### config.mk
export PLATFORM = asap7
export DESIGN_NAME = regfile_wb
export DESIGN_NICKNAME = d
export VERILOG_FILES = /design/src/rtl/y86_pkg.sv /design/src/rtl/regfile15.sv /design/src/rtl/regfile_wb.sv
export SDC_FILE = /design/constraint.sdc
export NUM_CORES = 2
export LEC_CHECK = 0
export ABC_CLOCK_PERIOD_IN_PS = 580
export BUFFER_PORTS_ARGS = -buffer_cell BUFx2_ASAP7_75t_R
export CORE_ASPECT_RATIO = 1.1
export CORE_MARGIN = 1
export CORE_UTILIZATION = 45
export CORNER = WC
export CTS_CLUSTER_SIZE = 12
export DETAILED_ROUTE_END_ITERATION = 8
export GPL_ROUTABILITY_DRIVEN = 0
export HOLD_SLACK_MARGIN = 5.0
export PLACE_DENSITY = 0.73
export SLEW_MARGIN = 5
export SYNTH_ARGS = -nofsm -noshare
export SYNTH_HDL_FRONTEND = slang
export SYNTH_SLANG_ARGS = --single-unit
### constraint.sdc
# times in ps, capacitances in fF
create_clock -name clock -period 580 [get_ports clock]
set_clock_uncertainty 5 [all_clocks]
set_input_delay 87 -clock clock [delete_from_list [all_inputs] [get_ports clock]]
set_output_delay 87 -clock clock [all_outputs]
set_load 1 [all_outputs]
### src/rtl/y86_pkg.sv
// Shared Y86 constants: instruction codes, register IDs and status codes.
package y86_pkg;

   localparam logic [3:0] IHALT   = 4'h0;
   localparam logic [3:0] INOP    = 4'h1;
   localparam logic [3:0] IRRMOVQ = 4'h2;
   localparam logic [3:0] IIRMOVQ = 4'h3;
   localparam logic [3:0] IRMMOVQ = 4'h4;
   localparam logic [3:0] IMRMOVQ = 4'h5;
   localparam logic [3:0] IOPQ    = 4'h6;
   localparam logic [3:0] IJXX    = 4'h7;
   localparam logic [3:0] ICALL   = 4'h8;
   localparam logic [3:0] IRET    = 4'h9;
   localparam logic [3:0] IPUSHQ  = 4'hA;
   localparam logic [3:0] IPOPQ   = 4'hB;

   localparam logic [3:0] RRSP    = 4'h4;
   localparam logic [3:0] RNONE   = 4'hF;

   typedef enum logic [3:0] {
      SBUB = 4'h0,
      SAOK = 4'h1,
      SHLT = 4'h2,
      SADR = 4'h3,
      SINS = 4'h4
   } stat_e;

endpackage

### src/rtl/regfile15.sv
// Fifteen-entry register file: two synchronous write ports (M port wins a
// same-register conflict) and two combinational read ports, ID F reads as 0.
module regfile15
   import y86_pkg::*;
#(
   parameter int WIDTH = 64
) (
   input  logic             clock,
   input  logic             reset,
   input  logic             we_e,
   input  logic [3:0]       addr_e,
   input  logic [WIDTH-1:0] data_e,
   input  logic             we_m,
   input  logic [3:0]       addr_m,
   input  logic [WIDTH-1:0] data_m,
   input  logic [3:0]       raddr_a,
   input  logic [3:0]       raddr_b,
   output logic [WIDTH-1:0] rdata_a,
   output logic [WIDTH-1:0] rdata_b
);

   logic [WIDTH-1:0] regs_q [15];
   logic [WIDTH-1:0] regs_d [15];

   // The M write is applied after the E write so it overrides on a shared ID.
   always_comb begin
      for (int i = 0; i < 15; i++) begin
         regs_d[i] = regs_q[i];
         if (we_e && addr_e == 4'(i)) regs_d[i] = data_e;
         if (we_m && addr_m == 4'(i)) regs_d[i] = data_m;
      end
   end

   always_ff @(posedge clock) begin
      for (int i = 0; i < 15; i++) begin
         if (reset) regs_q[i] <= '0;
         else       regs_q[i] <= regs_d[i];
      end
   end

   always_comb begin
      rdata_a = '0;
      rdata_b = '0;
      for (int i = 0; i < 15; i++) begin
         if (raddr_a == 4'(i)) rdata_a = regs_q[i];
         if (raddr_b == 4'(i)) rdata_b = regs_q[i];
      end
   end

endmodule

### src/rtl/regfile_wb.sv
// Y86 writeback stage: W pipeline register, register-file commit, decode
// read ports with optional W-stage bypass, and sticky halt/status tracking.
module regfile_wb
   import y86_pkg::*;
#(
   parameter int WIDTH  = 64,
   parameter bit BYPASS = 1'b1
) (
   input  logic             clock,
   input  logic             reset,
   input  logic             W_stall,
   input  logic             W_bubble,
   input  logic [3:0]       m_stat,
   input  logic [3:0]       m_icode,
   input  logic [WIDTH-1:0] m_valE,
   input  logic [WIDTH-1:0] m_valM,
   input  logic [3:0]       m_dstE,
   input  logic [3:0]       m_dstM,
   input  logic [3:0]       srcA,
   input  logic [3:0]       srcB,
   output logic [WIDTH-1:0] valA,
   output logic [WIDTH-1:0] valB,
   output logic [3:0]       W_icode,
   output logic [3:0]       W_dstE,
   output logic [3:0]       W_dstM,
   output logic [WIDTH-1:0] W_valE,
   output logic [WIDTH-1:0] W_valM,
   output logic [3:0]       prog_stat,
   output logic             halted
);

   stat_e            stat_q, stat_d;
   logic [3:0]       icode_q, icode_d;
   logic [3:0]       dst_e_q, dst_e_d;
   logic [3:0]       dst_m_q, dst_m_d;
   logic [WIDTH-1:0] val_e_q, val_e_d;
   logic [WIDTH-1:0] val_m_q, val_m_d;
   logic             halted_q, halted_d;
   stat_e            prog_stat_q, prog_stat_d;
   logic             commit_en;
   logic [WIDTH-1:0] rf_a, rf_b;

   always_comb begin
      stat_d  = stat_q;
      icode_d = icode_q;
      dst_e_d = dst_e_q;
      dst_m_d = dst_m_q;
      val_e_d = val_e_q;
      val_m_d = val_m_q;
      if (W_bubble) begin
         stat_d  = SAOK;
         icode_d = INOP;
         dst_e_d = RNONE;
         dst_m_d = RNONE;
         val_e_d = '0;
         val_m_d = '0;
      end else if (!W_stall) begin
         stat_d  = stat_e'(m_stat);
         icode_d = m_icode;
         dst_e_d = m_dstE;
         dst_m_d = m_dstM;
         val_e_d = m_valE;
         val_m_d = m_valM;
      end
   end

   // Only the first faulting status is latched; everything after it is frozen.
   always_comb begin
      halted_d    = halted_q;
      prog_stat_d = prog_stat_q;
      if (!halted_q && (stat_q == SHLT || stat_q == SADR || stat_q == SINS)) begin
         halted_d    = 1'b1;
         prog_stat_d = stat_q;
      end
   end

   always_ff @(posedge clock) begin
      if (reset) begin
         stat_q      <= SAOK;
         icode_q     <= INOP;
         dst_e_q     <= RNONE;
         dst_m_q     <= RNONE;
         val_e_q     <= '0;
         val_m_q     <= '0;
         halted_q    <= 1'b0;
         prog_stat_q <= SAOK;
      end else begin
         stat_q      <= stat_d;
         icode_q     <= icode_d;
         dst_e_q     <= dst_e_d;
         dst_m_q     <= dst_m_d;
         val_e_q     <= val_e_d;
         val_m_q     <= val_m_d;
         halted_q    <= halted_d;
         prog_stat_q <= prog_stat_d;
      end
   end

   assign commit_en = !halted_q && (stat_q == SAOK);

   regfile15 #(.WIDTH(WIDTH)) u_regs (
      .clock   (clock),
      .reset   (reset),
      .we_e    (commit_en && dst_e_q != RNONE),
      .addr_e  (dst_e_q),
      .data_e  (val_e_q),
      .we_m    (commit_en && dst_m_q != RNONE),
      .addr_m  (dst_m_q),
      .data_m  (val_m_q),
      .raddr_a (srcA),
      .raddr_b (srcB),
      .rdata_a (rf_a),
      .rdata_b (rf_b)
   );

   // Bypass order mirrors commit order: the M value is what will be stored.
   always_comb begin
      valA = rf_a;
      valB = rf_b;
      if (BYPASS && commit_en) begin
         if (srcA != RNONE && srcA == dst_m_q)      valA = val_m_q;
         else if (srcA != RNONE && srcA == dst_e_q) valA = val_e_q;
         if (srcB != RNONE && srcB == dst_m_q)      valB = val_m_q;
         else if (srcB != RNONE && srcB == dst_e_q) valB = val_e_q;
      end
   end

   assign W_icode   = icode_q;
   assign W_dstE    = dst_e_q;
   assign W_dstM    = dst_m_q;
   assign W_valE    = val_e_q;
   assign W_valM    = val_m_q;
   assign prog_stat = prog_stat_q;
   assign halted    = halted_q;

endmodule

Word-level counts from Yosys, hierarchy flattened
Memory sizes are Yosys's and may differ from the RTL's.
Index checks and enable logic that the tools add are counted.
{ "classes": {"bitwise": 15, "muxes": 84, "n_reduce_logical": 46, "eq_ne": 68} }
{ "ops": {"columns": ["op", "count"], "rows": [
  ["2-to-1 mux 64 bit", 81],
  ["== test 4 bit (second input constant)", 28],
  ["== test 4 x 3 -> 1 bit (second input constant)", 17],
  ["== test 4 x 2 -> 1 bit (second input constant)", 10],
  ["logical AND 1 bit", 38],
  ["== test 4 x 1 -> 1 bit (second input constant)", 5],
  ["== test 4 bit", 4],
  ["zero test 4 bit", 4],
  ["!= test 4 bit (second input constant)", 4],
  ["OR 1 bit", 15],
  ["2-to-1 mux 1 bit", 3],
  ["logical OR 1 bit", 2],
  ["OR reduction 2 bit", 1],
  ["zero test 1 bit", 1]
]} }
{ "totals": {"ff_bits": 149, "mem_bits_rw": 960, "memories": 1} }
{ "mem_list": {"columns": ["memory", "words", "word_bits", "rd", "rd_ports_with_merged_regs", "wr", "line", "source"], "rows": [
  ["u_regs.regs_q", 15, 64, 15, 0, 15, "regfile15.sv:22", "logic [WIDTH-1:0] regs_q [15];"]
]} }

Logic depth before layout (Yosys ltp)
{ "logic_depth": {"depth_word": 19, "depth_mapped": 11} }

Hierarchy
Synthesis repeated with hierarchy kept, for this count alone.
{ "hier_totals": {"hier_cells": 10279, "area_unflattened_um2": 1197.237} }
{ "modules_own_cells": {"columns": ["module", "seq_area_each_um2", "n_inst", "area_each_um2", "cells_per_inst"], "rows": [
  ["regfile15", 279.936, 1, 1043.826, 8976],
  ["regfile_wb", 43.448, 1, 153.411, 1303]
]} }

Worst setup path after synthesis
No wires, ideal clock.
{ "synth_path": {"path_type": "input to output", "startpoint": "input srcB[0]", "endpoint": "output valB[55]", "stages": 10, "n_path_buf": 3, "t_required_ps": 488.0, "arrival_time_ps": 471.0, "setup_slack_ps": 17.0, "cell_sequence": "BUFx4f > NAND2x1 > BUFx3 > OA21x2 > AND4x1 > NOR2x1 > BUFx2 > AO22x1 > AO32x1 > INVx2"} }
{ "synth_between": {"elab_chain_len": 19} }
{ "synth_rtl": {"columns": ["element", "line", "source"], "rows": [
  ["start: declaration", "regfile_wb.sv:20", "input logic [3:0] srcB,"],
  ["zero test 4 bit", "regfile15.sv:46", "if (raddr_b == 4'(i)) rdata_b = regs_q[i];"],
  ["2-to-1 mux 64 bit (15 in series)", "regfile15.sv:46", null],
  ["2-to-1 mux 64 bit", "regfile_wb.sv:124", "else if (srcB != RNONE && srcB == dst_e_q) valB = val_e_q;"],
  ["2-to-1 mux 64 bit", "regfile_wb.sv:123", "if (srcB != RNONE && srcB == dst_m_q) valB = val_m_q;"],
  ["2-to-1 mux 64 bit *", "regfile_wb.sv:120", "if (BYPASS && commit_en) begin"],
  ["end: declaration", "regfile_wb.sv:22", "output logic [WIDTH-1:0] valB,"]
]} }
Mark *: on every way between the ends. The rest lies on a longest branch, timed or not.

Worst setup path after layout
{ "layout_path": {"startpoint": "register dst_m_q[3] (netlist: W_dstM[3])", "endpoint": "output valB[32]"} }
{ "layout_between": {"elab_chain_len": 4} }
{ "layout_rtl": {"columns": ["element", "line", "source"], "rows": [
  ["start: declaration", "regfile_wb.sv:35", "logic [3:0] dst_m_q, dst_m_d;"],
  ["start signal: assignment", "regfile_wb.sv:91", "dst_m_q <= dst_m_d;"],
  ["== test 4 bit", "regfile_wb.sv:123", null],
  ["logical AND 1 bit", "regfile_wb.sv:123", null],
  ["2-to-1 mux 64 bit", "regfile_wb.sv:123", null],
  ["2-to-1 mux 64 bit", "regfile_wb.sv:120", null]
]} }
Every way passes these cells.

==> run_results.csv <==
group,metric,value,unit
run_status,outcome,"finished with violations",
run_status,violations,"setup timing",
cells_and_area,fin_nets,9882,
floorplanning,dieArea,2660,um2
yosys,ys_types,38,
floorplanning,coreArea,2450,um2
place,portBuffers,428,
clocking,clk_latency,151,ps
global_routing,overflow,0,
cells_and_area,layoutNonFillerInstCount,10200,
yosys,synth.yosys.seq_area_share,29.2,%
clocking,cts-htree-levels,3,
floorplanning,dieHeight,54.0,um
floorplanning,initial_utilization,45.2,%
power,pwr_density_cell,3830,nW/um2
route,vias,107000,
worst_setup_path,slowest_stage,"DFFHQNx1",
timing,fmaxAchievable,1300,MHz
floorplanning,die_w,49.3,um
global_routing,grtUsageTotal,20.4,%
yosys,synth-seq-cells,1109,
route,avgRoutedWirePerCell,4.69,um
cells_and_area,fin_util,51.0,%
clocking,cts_root_buf,"BUFx16f",
cells_and_area,fillers,11900,
clocking,cts_made_buffers,102,
route,m3_length,21100,um
clocking,cts.sinks,1109,
timing,tns,-20776,ps
timing,report.final.setup_viol,130,
yosys,synth_cells,9031,
timing,report.final.slew_viol_count,0,
timing,layout_setup_ws,-190,ps
yosys,syn_nets,9187,
timing,maxSlewHeadroom,5.65,%
flow_run,drv_cap,0,
worst_setup_path,worstPathCellList,"XOR2x2, OA21x2, AND4x2, BUFx3, BUFx12f, AO22x2, AOI21x1, BUFx3",
floorplanning,pin_count,429,
cells_and_area,syn_to_final_growth,13.0,%
route,drt_wl_total,47900,um
yosys,yosys_warnings,2,
yosys,netlist_area,1110,um2
power,p_leak,19300,nW
global_routing,grt_max_degree,108,
floorplanning,num_rows,192,
yosys,synthArstFlopShare,0,%
clocking,clockBufferDepth,3,
power,ir_worst_vdd,3320,uV
clocking,clk_pin_slew,18,ps
route,vias_per_cell,10.5,
worst_setup_path,start_kind,"flop",
route,ant_nets,0,
global_routing,grt_pass1_wl,63900,um
worst_setup_path,crit_path_frequent_cell,"BUFx3",
worst_setup_path,critPathArrivalTime,678,ps
route,post-route-drc-count,0,
cells_and_area,drive_above_1_share,53.5,%
place,dp_hpwl,34400,um
worst_setup_path,critPathKind,"reg -> out",
route,wl_m4,9630,um
timing,hold_viol_final,0,
yosys,dominantRegCellSynth,"DFFHQNx1",
timing,worst_pin_slew,302,ps
cells_and_area,n_antenna_cell,0,
cells_and_area,fin_area,1250,um2
place,place_ws,-117,ps
place,postPlaceCellArea,1170,um2
yosys,syn_avg_cell_area,0.123,um2
timing,period_minus_slack,770,ps
hold_path,min_path_type,"in -> reg",
route,highest_layer,"M7",
timing,finalHoldWorstSlack,22.1,ps
worst_setup_path,cp-end-kind,"output port",
place,dp.cells,9789,
timing,rsz0062_at_grt,"yes",
route,first_pass_iters,6,
worst_setup_path,path_max_fanout,39,
worst_setup_path,cp_data_required_time,488,ps
route,drt_iter0_markers,3529,
route,wl_m2,12300,um
worst_setup_path,slowest_delay,103,ps
global_routing,grt_pass1_vias,90900,
power,power.total,4.78,mW
clocking,cts_tree,"done",
timing,fin_crit_sh,133,%
-- cell families after synthesis --
family          share of synthesized area [%]
compound gates                           39.5
xor+xnor                                0.217
buf+inv                                  9.89
flops                                    29.2
simple gates                             21.1
-- state kept, by name (all words and copies together) (netlist names) --
register / count
stat_q: 4
W_valE: 64
W_icode: 4
W_dstM: 4
u_regs.regs_q: 960
W_valM: 64
W_dstE: 4
prog_stat: 4
halted: 1
-- cell type report --
class / instances / area (um2) / share of cell area, %
Multi-Input combinational cell: 6338 / 676 / 54.1
Clock buffer: 104 / 45.4 / 3.63
Inverter: 299 / 13.4 / 1.08
Tap cell: 481 / 14.0 / 1.12
Clock inverter: 5 / 0.933 / 0.0747
Sequential cell: 1109 / 323 / 25.9
Timing Repair Buffer: 1876 / 177 / 14.1
-- critical path: cells and delay by family, from the launching register on --
kind	cells	cell delay, ps
buf+inv	3	113
xor+xnor	1	63
flops	1	103
compound gates	3	139
simple gates	1	67
-- metal layers --
layer | global-route usage (%) | up-vias
M1 | - | 34100
M2 | 39.2 | 56000
M3 | 38.8 | 13600
M4 | 11.2 | 2946
M5 | 11.2 | 235
M6 | 0.519 | 44
M7 | 0.539 | -
-- cell usage in the layout (no fill, tap or decap), drive strengths merged, types with 182 or more instances in the layout --
| cell type | n |
|---|---|
| AO221 | 182 |
| OA222 | 400 |
| INV | 303 |
| BUF | 1980 |
| OA211 | 874 |
| NOR2 | 854 |
| DFFHQN | 1109 |
| OA22 | 242 |
| OA21 | 1027 |
| AND2 | 448 |
| NAND2 | 909 |
| AO21 | 586 |
-- Yosys cell counts (2+ instances only) --
library cell	count	area (um2)
XOR2x2	11	1.76
OA33x2	33	4.81
OR2x2	124	10.8
AOI21x1	21	2.45
OR4x1	27	2.76
BUFx6f	5	0.729
OR3x1	85	7.44
INVx1	290	12.7
AO21x1	586	51.3
DFFHQNx1	1109	323
OAI21x1	2	0.233
OA21x2	1027	105
AND2x2	448	39.2
AO221x1	182	26.5
OA222x2	400	70.0
INVx2	8	0.467
NAND2x1	909	79.5
OA211x2	874	102
AO32x1	60	7.00
OAI22x1	9	1.31
OA22x2	242	35.3
BUFx3	132	11.5
XNOR2x2	4	0.642
AND4x1	32	3.27
BUFx4f	4	0.467
AO211x2	2	0.467
NOR2x1	853	74.6
AND3x1	173	15.1
AOI22x1	95	13.9
BUFx2	1144	83.4
AO22x1	133	17.5
-- worst paths after layout --
kind / start / slack [ps] / to / cells after the start
max: W_dstM[3] / -190 / valB[32] / 8
min reg2reg: prog_stat[3] / 90 / prog_stat[3] / 2
max reg2reg: stat_q[0] / -1 / u_regs.regs_q[1][43] / 10
min: m_valE[42] / 22 / W_valE[42] / 3
-- report_power, final --
part	leakage, nW	total, mW	internal, mW	switching [mW]
Combinational	15500	0.782	0.336	0.431
Sequential	2810	1.85	1.81	0.0363
Clock	1040	2.15	1.41	0.735
Total	19300	4.78	3.56	1.20
-- repair_timing --
item | in CTS | in global routing
resized for setup | 224 | 74
cloned | 5 | 1
hold buffers | 287 | 0
pin swaps | 64 | 34
setup buffers | 15 | 7
hold endpoints to repair | 148 | 0
endpoints found under the setup margin | 191 | 237
No activity file was read; power rests on OpenSTA's default activity.
